File: src/rtl/sub_pkg.sv
`default_nettype none
// ============================================================================
//  Module      : sub_pkg
//  Description : Shared types and constants for the bit-serial subtractor.
//  Revision    : 1.0 - initial release
// ============================================================================
package sub_pkg;

    // Control states of the serial subtractor
    typedef enum logic [1:0] {
        IDLE = 2'd0,
        RUN  = 2'd1,
        DONE = 2'd2
    } state_t;

    // Largest operand width the block is characterised for
    localparam int MAX_WIDTH = 32;

endpackage : sub_pkg
`default_nettype wire

File: src/rtl/full_subtractor_bit.sv
`default_nettype none
// ============================================================================
//  Module      : full_subtractor_bit
//  Description : Combinational 1-bit full subtractor (x - y - bin), built as
//                two cascaded half-subtractor stages with OR-ed borrows.
//  Revision    : 1.0 - initial release
// ============================================================================
module full_subtractor_bit (
    input  logic x,
    input  logic y,
    input  logic bin,
    output logic d,
    output logic bout
);

    // First half-subtractor stage: x - y
    logic hs1_d;
    logic hs1_b;
    assign hs1_d = x ^ y;
    assign hs1_b = ~x & y;

    // Second half-subtractor stage: (x - y) - bin
    logic hs2_b;
    assign d     = hs1_d ^ bin;
    assign hs2_b = ~hs1_d & bin;

    // Either stage can generate the outgoing borrow, never both at once
    assign bout = hs1_b | hs2_b;

endmodule : full_subtractor_bit
`default_nettype wire

File: src/rtl/serial_subtractor.sv
`default_nettype none
// ============================================================================
//  Module      : serial_subtractor
//  Description : Bit-serial unsigned subtractor, diff = a - b, LSB first,
//                one bit per clock. Parallel load on start, parallel result
//                with a one-cycle done pulse.
//  Revision    : 1.0 - initial release
// ============================================================================
module serial_subtractor
    import sub_pkg::*;
#(
    parameter int WIDTH = 8
) (
    input  logic             clk,
    input  logic             rst_n,
    input  logic             start,
    input  logic [WIDTH-1:0] a,
    input  logic [WIDTH-1:0] b,
    output logic             ready,
    output logic             busy,
    output logic             done,
    output logic [WIDTH-1:0] diff,
    output logic             borrow
);

    localparam int               CNT_W    = $clog2(WIDTH) + 1;
    localparam logic [CNT_W-1:0] LAST_CNT = CNT_W'(WIDTH - 1);
    localparam logic [CNT_W-1:0] CNT_ONE  = CNT_W'(1);

    // Reject out-of-range widths at elaboration
    generate
        if (WIDTH < 1 || WIDTH > MAX_WIDTH) begin : g_bad_width
            $error("serial_subtractor: WIDTH out of range 1..32");
        end
    endgenerate

    state_t             state;
    logic [WIDTH-1:0]   a_sr;
    logic [WIDTH-1:0]   b_sr;
    logic               bin_q;
    logic [CNT_W-1:0]   cnt;

    logic               cell_d;
    logic               cell_bout;
    // Diff shift register contents after this edge's bit is shifted in
    logic [WIDTH-1:0]   d_next;

    full_subtractor_bit u_cell (
        .x    (a_sr[0]),
        .y    (b_sr[0]),
        .bin  (bin_q),
        .d    (cell_d),
        .bout (cell_bout)
    );

    // The diff shift register only has to remember WIDTH-1 earlier bits; the
    // newest bit comes straight from the cell on the final edge.
    generate
        if (WIDTH == 1) begin : g_d_w1
            assign d_next = cell_d;
        end else begin : g_d_wn
            logic [WIDTH-2:0] d_sr;

            assign d_next = {cell_d, d_sr};

            // Shift each computed bit in from the MSB side while running
            always_ff @(posedge clk) begin
                if (!rst_n) begin
                    d_sr <= '0;
                end else if (state == RUN) begin
                    d_sr <= d_next[WIDTH-1:1];
                end
            end
        end
    endgenerate

    // Control FSM, operand shifters, borrow chain and registered outputs
    always_ff @(posedge clk) begin
        if (!rst_n) begin
            state  <= IDLE;
            a_sr   <= '0;
            b_sr   <= '0;
            bin_q  <= 1'b0;
            cnt    <= '0;
            ready  <= 1'b1;
            busy   <= 1'b0;
            done   <= 1'b0;
            diff   <= '0;
            borrow <= 1'b0;
        end else begin
            case (state)
                IDLE: begin
                    if (start) begin
                        a_sr  <= a;
                        b_sr  <= b;
                        bin_q <= 1'b0;
                        cnt   <= '0;
                        ready <= 1'b0;
                        busy  <= 1'b1;
                        state <= RUN;
                    end
                end

                RUN: begin
                    a_sr  <= a_sr >> 1;
                    b_sr  <= b_sr >> 1;
                    bin_q <= cell_bout;
                    if (cnt == LAST_CNT) begin
                        diff   <= d_next;
                        borrow <= cell_bout;
                        busy   <= 1'b0;
                        ready  <= 1'b1;
                        done   <= 1'b1;
                        state  <= DONE;
                    end else begin
                        cnt <= cnt + CNT_ONE;
                    end
                end

                DONE: begin
                    done <= 1'b0;
                    if (start) begin
                        // Back-to-back reload with no idle gap
                        a_sr  <= a;
                        b_sr  <= b;
                        bin_q <= 1'b0;
                        cnt   <= '0;
                        ready <= 1'b0;
                        busy  <= 1'b1;
                        state <= RUN;
                    end else begin
                        state <= IDLE;
                    end
                end

                default: begin
                    state <= IDLE;
                    ready <= 1'b1;
                    busy  <= 1'b0;
                    done  <= 1'b0;
                end
            endcase
        end
    end

endmodule : serial_subtractor
`default_nettype wire
File: config.mk
export PLATFORM = asap7
export DESIGN_NAME = serial_subtractor
export DESIGN_NICKNAME = d
export VERILOG_FILES = /design/src/rtl/sub_pkg.sv /design/src/rtl/full_subtractor_bit.sv /design/src/rtl/serial_subtractor.sv
export SDC_FILE = /design/constraint.sdc
export NUM_CORES = 1
export LEC_CHECK = 0
export BUFFER_PORTS_ARGS = -buffer_cell BUFx3_ASAP7_75t_R
export CORE_MARGIN = 0.75
export CORE_UTILIZATION = 57
export CORNER = TC
export DETAILED_ROUTE_END_ITERATION = 16
export PLACE_DENSITY = 0.9
export SETUP_SLACK_MARGIN = 15.0
export SLEW_MARGIN = 20
export SYNTH_ARGS = -nofsm -noshare
export SYNTH_HDL_FRONTEND = slang
export SYNTH_SLANG_ARGS = --single-unit
File: constraint.sdc
# times in ps, capacitances in fF
create_clock -name clk -period 299 [get_ports clk]
set_clock_uncertainty 10 [all_clocks]
set_input_delay 14.95 -clock clk [delete_from_list [all_inputs] [get_ports clk]]
set_output_delay 14.95 -clock clk [all_outputs]
set_load 5 [all_outputs]
==> flow_summary.ini, run 1 <==
[place]
portBuffers = 30
dp_hpwl_um = 289
place.gp.congestion = 0.4879
dpl.cell_count = 271

[synthesis]
synth_top_area_share_pct = 44.33
ys_types = 25
synth_cells = 200
synth_area_leader_cell = DFFHQNx1
seq_area_frac_synth_pct = 44.33
synth.area.top_cells = DFFHQNx1 (44%), AOI221x1 (9.6%), NAND2x1 (8.5%), OA211x2 (7.6%), OA21x2 (5.9%)
synth_nets = 220
ys_warn_count = 1
netlist_area_um2 = 27.63
syn_avg_cell_area_um2 = 0.1381
synth-seq-cells = 42

[grt]
grt_usage_pct = 9.325
grt_pass1_wl_um = 819
gr-total-overflow = 0
grt_pass1_vias = 1947
grt_start_max_net_pins = 33

[clock_tree]
clockRootBuffer = BUFx2
htree_levels = 2
numCtsBuffers = 5
clk_pin_slew_ps = 45
clock_sinks = 42
cts_tree = built
cts_max_path_buffers = 2
clock_latency_ps = 57

[worst_setup_path]
r2r-end = a_sr[3]
crit_type = reg -> reg
reg2reg_depth = 5
ff2ff_setup_slack_ps = 32
worstSetupStartpointType = flip-flop
required_ps = 328
path_max_fanout = 26
arrival_ps = 295
r2r_start = state[0]
crit_path_end_kind = flip-flop

[hold_path]
min-delay-start = b[2]
min_delay_path_depth = 5
holdPathEnd = b_sr[2]
worstHoldPathType = in -> reg

[floorplan]
num_rows = 25
initial_core_util_pct = 59.22
die_area_um2 = 71.61
io_pins = 31
fp.dieH_um = 8.462
die_w_um = 8.462
core_area_um2 = 46.66

[detailed_routing]
viasPerCell = 6.284
vias = 1992
route.m3.wl_um = 255
drc = 0
wl_per_cell_um = 1.530
first_iter_violations = 63
wl_m4_um = 40
ant_nets = 0
detail_route.first_pass.iterations = 5
m2_length_um = 169
wl_um = 485

[sta]
rsz0062_at_grt = no
slew_headroom_pct = 52.91
finalHoldViolations = 0
fmax_mhz = 3750
report.final.slew_viol_count = 0
setup_viol = 0
worst_pin_slew_ps = 150.7
min_period_over_period_pct = 89.18
min_period_ps = 266.7
tns_ps = 0

[pwr]
power.leakage_nw = 29.68
peakVddDrop_mv = 3.336
power_density_nw_per_um2 = 10600

[cells_and_area]
diodes = 0
seqCellArea_um2 = 12.25
area_delta_synth_final_pct = 25.49
final_nets = 286
drive_gt1_share_pct = 46.07
multi_input_area_um2 = 12.76
fillerInstances = 215
stdcell_count = 317

[outcome]
status = completed

[run]
drv_cap = 0
## through the flow
stage	hold slack, ps	setup WS, ps	instance area [µm²]	utilization, %	power (W)
6_report	1.811	32.35	34.67	74.31	0.0003674
5_1_grt	0.8562	17.76	34.67	74.31	0.0003756
4_1_cts	3.531	20.59	34.54	74.03	0.0003647
3_5_place_dp	37.42	38.88	30.90	66.22	0.0002524
3_3_place_gp	36.43	43.89	30.90	66.22	0.0002514
2_1_floorplan	19.38	64.54	27.63	-	0.0002412
## worst max-delay path by stage
stage	startpoint	endpoint	slack (ps)	cells after the start
2_1_floorplan	cnt[0]	diff[7]	65	5
3_3_place_gp	state[0]	b_sr[7]	44	4
3_5_place_dp	state[0]	b_sr[7]	39	4
4_1_cts	state[0]	b_sr[7]	21	5
5_1_grt	state[0]	a_sr[2]	18	5
6_report	state[0]	a_sr[3]	32	5
## state kept, by name (all words and copies together), names as in the netlist
| signal | cells |
|---|---|
| ready | 1 |
| b_sr | 8 |
| done | 1 |
| a_sr | 8 |
| cnt | 4 |
| bin_q | 1 |
| g_d_wn.d_sr | 7 |
| diff | 8 |
| borrow | 1 |
| state | 2 |
| busy | 1 |
## layer usage
| metal | part of all wire (%) | track usage (%) | vias up |
|---|---|---|---|
| M1 | - | - | 822 |
| M7 | 0 | 0 | - |
| M4 | 8.2 | 2.883 | 22 |
| M2 | 35 | 19.96 | 1040 |
| M5 | 4.3 | 3.853 | 0 |
| M3 | 53 | 18.75 | 108 |
| M6 | 0 | 0 | 0 |
## cells in the final DEF (no fill, tap or decap), drive strengths merged
cell	netlist	layout
AND2	4	4
AND3	6	6
AND4	2	2
AO21	6	6
AO221	1	1
AO32	6	6
AOI21	1	1
AOI221	13	13
BUF	14	80
DFFHQN	42	42
FA	1	1
INV	31	32
NAND2	27	27
NOR2	3	3
OA21	16	16
OA211	18	18
OAI21	1	1
OR2	1	1
OR3	4	4
OR4	2	2
XNOR2	1	1
## cells by family (layout without fill, tap and decap cells)
family	after synthesis	count (layout)	synth area share [%]
flops	42	42	44.33
buf+inv	45	112	9.710
fa+ha+maj	1	1	0.7388
simple gates	49	49	15.73
xor+xnor	1	1	0.5805
compound gates	62	62	28.92
## repair_timing
item | 4_1_cts | 5_1_grt
gates resized for setup | 0 | 1
setup endpoints to repair | 0 | 2
hold endpoints to repair | 24 | 2
hold buffers | 37 | 1
setup buffers | 0 | 0
## cell usage after synthesis
cell	instances
AND2x2	4
AND3x1	6
AND4x1	2
AO21x1	6
AO221x1	1
AO32x1	6
AOI21x1	1
AOI221x1	13
BUFx12f	1
BUFx2	10
BUFx3	2
BUFx6f	1
DFFHQNx1	42
FAx1	1
INVx1	30
INVx2	1
NAND2x1	27
NOR2x1	3
OA211x2	18
OA21x2	16
OAI21x1	1
OR2x2	1
OR3x1	4
OR4x1	2
XNOR2x2	1
## critical path, cell delays in order (launching register included)
cell,delay [ps]
DFFHQNx1,84
INVx2,35
NAND2x1,31
BUFx6f,39
OA21x2,33
AOI221x1,15
## layout make-up
cell class / instances / share of cell area (%)
multi-input combinational: 113 / 36.80
sequential: 42 / 35.32
timing repair buffer: 73 / 16.99
tap: 50 / 4.205
inverter: 31 / 3.953
clock buffer: 7 / 2.523
clock inverter: 1 / 0.2103
## report_power, final
group	internal [W]	switching, W
clock	0.0000548	0.0000575
sequential	0.000179	0.00000725
combinational	0.0000350	0.0000336
Note: power is estimated with default switching activity, not from simulation.
==> run 2, diff against run 1 <==
--- a/config.mk
+++ b/config.mk
@@ -15,4 +15,6 @@
 export SLEW_MARGIN = 20
 export SYNTH_ARGS = -nofsm -noshare
 export SYNTH_HDL_FRONTEND = slang
+export SYNTH_HIERARCHICAL = 1
+export SYNTH_MINIMUM_KEEP_SIZE = 0
 export SYNTH_SLANG_ARGS = --single-unit
==> flow_summary.ini, run 2 <==
[outcome]
status = completed

[sta]
report.final.slew_viol_count = 0
final.setup.worst_slack_ps = 40.84
setup_viol = 0
slew_headroom_pct = 50.00
min_period_over_period_pct = 86.34
fmax_mhz = 3874
min_period_ps = 258.2
worst_pin_slew_ps = 160.0
tns_ps = 0
finalHoldViolations = 0
rsz0062_at_grt = no

[synthesis]
ys_types = 25
seq_area_frac_synth_pct = 44.92
netlist_area_um2 = 27.27
synth_area_leader_cell = DFFHQNx1
synth_cells = 204
synth_top_area_share_pct = 44.92
yosys-top-cells-count = DFFHQNx1 (42), INVx1 (31), OA211x2 (28), NAND2x1 (23)
synth-seq-cells = 42
syn_avg_cell_area_um2 = 0.1337
async_flop_share_pct = 0
synth_ff_type = DFFHQNx1
synth_nets = 224
synth_most_common_cell = DFFHQNx1
ys_warn_count = 33
synth.area.top_cells = DFFHQNx1 (45%), OA211x2 (12%), NAND2x1 (7.4%), AOI211x1 (6.4%), INVx1 (5.0%)

[floorplan]
fp.dieH_um = 8.416
num_rows = 25
io_pins = 31
initial_core_util_pct = 58.90
die_w_um = 8.416
core_area_um2 = 46.29
die_area_um2 = 70.83

[clock_tree]
post_cts_resized = 0
clock_sinks = 42
clock_latency_ps = 54
cts_hold_buf = 22
htree_levels = 2
cts_setup_buffers = 0
clockRootBuffer = BUFx2
clk_pin_slew_ps = 38
cts_max_path_buffers = 2
cts_tree = built
numCtsBuffers = 5

[detailed_routing]
route.m3.wl_um = 230
detail_route.first_pass.iterations = 4
wl_per_cell_um = 1.443
wl_m4_um = 35
first_iter_violations = 47
drc = 0
m2_length_um = 172
top_layer = M5
ant_nets = 0
wl_um = 446
vias = 1897
viasPerCell = 6.139

[grt]
grt_start_max_net_pins = 32
grt_pass1_wl_um = 778
grt_usage_pct = 8.697
grt_pass1_vias = 1815
gr-total-overflow = 0

[cells_and_area]
multi_input_area_um2 = 12.26
final_nets = 278
area_delta_synth_final_pct = 22.14
diodes = 0
mostFrequentLayoutCell = DFFHQNx1
seqCellArea_um2 = 12.25
fillerInstances = 236
drive_gt1_share_pct = 46.72
most-common-layout-cells = DFFHQNx1 (42), BUFx3 (34), BUFx2 (32), INVx1 (31), OA211x2 (28)
reg_top3 = a_sr x8, b_sr x8, diff x8

[worst_setup_path]
crit_path_end_kind = flip-flop
crit_type = reg -> reg
r2r_start = cnt[0]
path_max_fanout = 20
worstSetupStartpointType = flip-flop
startpoint = cnt[0]
arrival_ps = 291
required_ps = 331
ff2ff_setup_slack_ps = 41

[place]
place.gp.congestion = 0.4874
preCtsSetupSlack_ps = 46.08
portBuffers = 30
dp_hpwl_um = 297.5

[hold_path]
min-delay-start = rst_n
worstHoldPathType = in -> reg

[run]
drv_cap = 0

[pwr]
power.leakage_nw = 29.37
peakVddDrop_mv = 2.301
power_density_nw_per_um2 = 10160
[run 2: changes by cell type in the layout (fill, tap and decap cells not counted), sizes merged, moves of 5 or more]
cell	change
OA21	-7
BUF	-11
AND2	+5
OA211	+10
AOI211	+10
AOI221	-13
[run 2: critical path, stage by stage, from the launching register on]
cell	delay (ps)
DFFHQNx1	71
OR3x1	40
OR4x1	39
BUFx3	37
NAND2x1	18
OA211x2	28
[run 2: cells by family after synthesis]
family,Yosys count,synth area share (%)
compound gates,64,28.40
fa+ha+maj,1,0.7487
buf+inv,48,10.11
flops,42,44.92
simple gates,49,15.83
[run 2: cell type report]
type / count / share of cell area, %
Multi-Input combinational cell: 114 / 36.82
Inverter: 34 / 4.685
Timing Repair Buffer: 61 / 15.06
Sequential cell: 42 / 36.78
Clock buffer: 8 / 2.277
Tap cell: 50 / 4.378
[run 2: power by group]
part           internal [W]  switching, W  leakage, nW   total, W
clock             0.0000403     0.0000527        0.853  0.0000930
sequential         0.000178    0.00000511         9.36   0.000183
combinational     0.0000323     0.0000301         19.2  0.0000624
total              0.000250     0.0000879         29.4   0.000338
[run 2: final timing paths]
kind,depth (start not counted),end
max,5,diff[6]
min reg2reg,1,a_sr[0]
max reg2reg,5,diff[6]
min,3,b_sr[3]
[run 2: through the flow]
| stage | std cells | power [W] | utilization, % | hold WS [ps] | instance area, µm² |
|---|---|---|---|---|---|
| 2_1_floorplan | 204 | 0.0002357 | - | 24.26 | 27.26 |
| 6_report | 309 | 0.0003383 | 71.94 | 4.628 | 33.30 |
| 3_5_place_dp | 275 | 0.0002466 | 66.20 | 44.10 | 30.65 |
| 3_3_place_gp | 275 | 0.0002456 | 66.20 | 42.97 | 30.65 |
| 4_1_cts | 305 | 0.0003374 | 71.31 | 0.1421 | 33.01 |
| 5_1_grt | 309 | 0.0003472 | 71.94 | 3.151 | 33.30 |
[run 2: routing by layer]
metal  vias to the layer above  global-route usage, %
M1                         796                      -
M4                          18                  3.127
M6                           0                      0
M7                           -                      0
M3                          91                  17.73
M2                         992                  18.96
M5                           0                  2.527
==> run 3, diff against run 2 <==
--- a/config.mk
+++ b/config.mk
@@ -6,11 +6,13 @@
 export NUM_CORES = 1
 export LEC_CHECK = 0
 export BUFFER_PORTS_ARGS = -buffer_cell BUFx3_ASAP7_75t_R
+export CELL_PAD_IN_SITES_DETAIL_PLACEMENT = 0
+export CELL_PAD_IN_SITES_GLOBAL_PLACEMENT = 1
 export CORE_MARGIN = 0.75
-export CORE_UTILIZATION = 57
+export CORE_UTILIZATION = 48
 export CORNER = TC
 export DETAILED_ROUTE_END_ITERATION = 16
-export PLACE_DENSITY = 0.9
+export PLACE_DENSITY = 0.94
 export SETUP_SLACK_MARGIN = 15.0
 export SLEW_MARGIN = 20
 export SYNTH_ARGS = -nofsm -noshare
==> constraint.sdc (replaced) <==
# times in ps, capacitances in fF
create_clock -name clk -period 300 [get_ports clk]
set_clock_uncertainty 10 [all_clocks]
set_input_delay 15 -clock clk [delete_from_list [all_inputs] [get_ports clk]]
set_output_delay 15 -clock clk [all_outputs]
set_load 5 [all_outputs]
==> flow_summary.ini, run 3 (same netlist as run 2, synthesis figures left out) <==
[outcome]
status = completed

[detailed_routing]
wl_per_cell_um = 1.396
vias = 1865
ant_nets = 0
wl_um = 437
detail_route.first_pass.iterations = 3
viasPerCell = 5.958
first_iter_violations = 47
drc = 0

[floorplan]
die_w_um = 9.036
die_area_um2 = 81.65
fp.dieH_um = 9.036
initial_core_util_pct = 49.83
num_rows = 27
io_pins = 31
core_area_um2 = 54.72

[place]
portBuffers = 30
place.gp.congestion = 0.5080
dp_hpwl_um = 294.6
post_dp_cell_area_um2 = 30.76

[sta]
slew_headroom_pct = 50.18
setup_viol = 0
rsz0062_at_grt = no
min_period_ps = 261.0
finalHoldViolations = 0
fmax_mhz = 3832
worst_pin_slew_ps = 159.4
report.final.slew_viol_count = 0
min_period_over_period_pct = 86.99
tns_ps = 0

[cells_and_area]
drive_gt1_share_pct = 46.72
final_util_pct = 61.23
mostFrequentLayoutCell = DFFHQNx1
fillerInstances = 291
area_delta_synth_final_pct = 22.89
diodes = 0
fin_area_um2 = 33.50
most-common-layout-cells = DFFHQNx1 (42), BUFx3 (34), INVx1 (31), BUFx2 (31), OA211x2 (28)
reg_top3 = a_sr x8, b_sr x8, diff x8
final_nets = 278

[clock_tree]
cts_tree = built
post_cts_resized = 0
clk_pin_slew_ps = 39
clockRootBuffer = BUFx2
htree_levels = 2
numCtsBuffers = 5
clock_latency_ps = 55
cts_max_path_buffers = 2
clock_sinks = 42

[grt]
grt_usage_pct = 7.273
grt_start_max_net_pins = 32
grt_pass1_vias = 1810
gr-total-overflow = 0
grt_pass1_wl_um = 751

[worst_setup_path]
reg2reg_depth = 5
arrival_ps = 294
crit_type = reg -> reg
ff2ff_setup_slack_ps = 39
r2r-end = diff[0]
crit_path_end_kind = flip-flop
worstSetupStartpointType = flip-flop
r2r_start = cnt[0]
max_stage_delay_ps = 71
path_max_fanout = 20
crit_chain = OR3x1 > OR4x1 > BUFx3 > NAND2x1 > OA211x2
required_ps = 333
worst_path_max_delay_cell = DFFHQNx1

[pwr]
power_density_nw_per_um2 = 10310
total_power_w = 0.0003454
power.leakage_nw = 29.55
peakVddDrop_mv = 2.683

[hold_path]
holdPathEnd = a_sr[6]
worstHoldPathType = in -> reg
min-delay-start = a[6]
min_delay_path_depth = 5

[run]
drv_cap = 0
## run 3: cell types whose count changed in the layout (fill, tap and decap cells not counted), sizes merged
cell  previous run  this run
BUF             69        68
INV             34        35
## run 3: final cells by class
cell class / count / area, µm² / area share, %
multi-input cells: 114 / 12.26 / 36.60
inverters: 34 / 1.560 / 4.656
clock buffers: 7 / 0.7727 / 2.306
repair buffers: 61 / 5.016 / 14.97
flip-flops and latches: 42 / 12.25 / 36.55
clock inverters: 1 / 0.07290 / 0.2176
well taps: 54 / 1.575 / 4.700
## run 3: per-layer routing
layer | global-route usage [%] | wire length (µm) | part of all wire [%]
M6 | 0 | 0 | 0
M5 | 2.459 | 10 | 2.3
M4 | 2.608 | 32 | 7.3
M7 | 0 | 0 | 0
M3 | 14.95 | 214 | 49
M2 | 15.32 | 180 | 41
## run 3: worst max-delay path by stage
stage,startpoint,to,depth (start not counted)
after floorplan,cnt[0],diff[7],5
after global placement,cnt[0],diff[5],5
after detailed placement,cnt[0],diff[1],5
after CTS,cnt[0],diff[1],5
after global routing,cnt[0],diff[0],5
final,cnt[0],diff[0],5
## run 3: through the flow
step / instances / hold slack, ps / worst slack, ps
after global placement: 279 / 44.81 / 50.25
after detailed placement: 279 / 43.59 / 44.87
after CTS: 311 / 0.2894 / 41.61
after floorplan: 204 / 24.31 / 65.44
final: 313 / 3.608 / 39.03
after global routing: 313 / 0.9287 / 30.76
## run 3: timing repair
action | CTS | global route
hold endpoints to repair | 20 | 2
setup buffers | 0 | 0
endpoints found under the setup margin | 0 | 0
hold buffers | 24 | 2
## run 3: worst max-delay path: cells and delay by family, from the launching register on
| family | cells | cell delay [ps] |
|---|---|---|
| and+or+nand+nor | 3 | 99 |
| buffers and inverters | 1 | 36 |
| DFF | 1 | 71 |
| AOI/OAI and AO/OA | 1 | 28 |
## run 3: power breakdown
part / switching (W) / total [W] / internal, W / leakage, nW
clock: 0.0000550 / 0.000101 / 0.0000462 / 1.03
combinational: 0.0000297 / 0.0000619 / 0.0000322 / 19.2
sequential: 0.00000511 / 0.000182 / 0.000177 / 9.36
total: 0.0000898 / 0.000345 / 0.000256 / 29.6
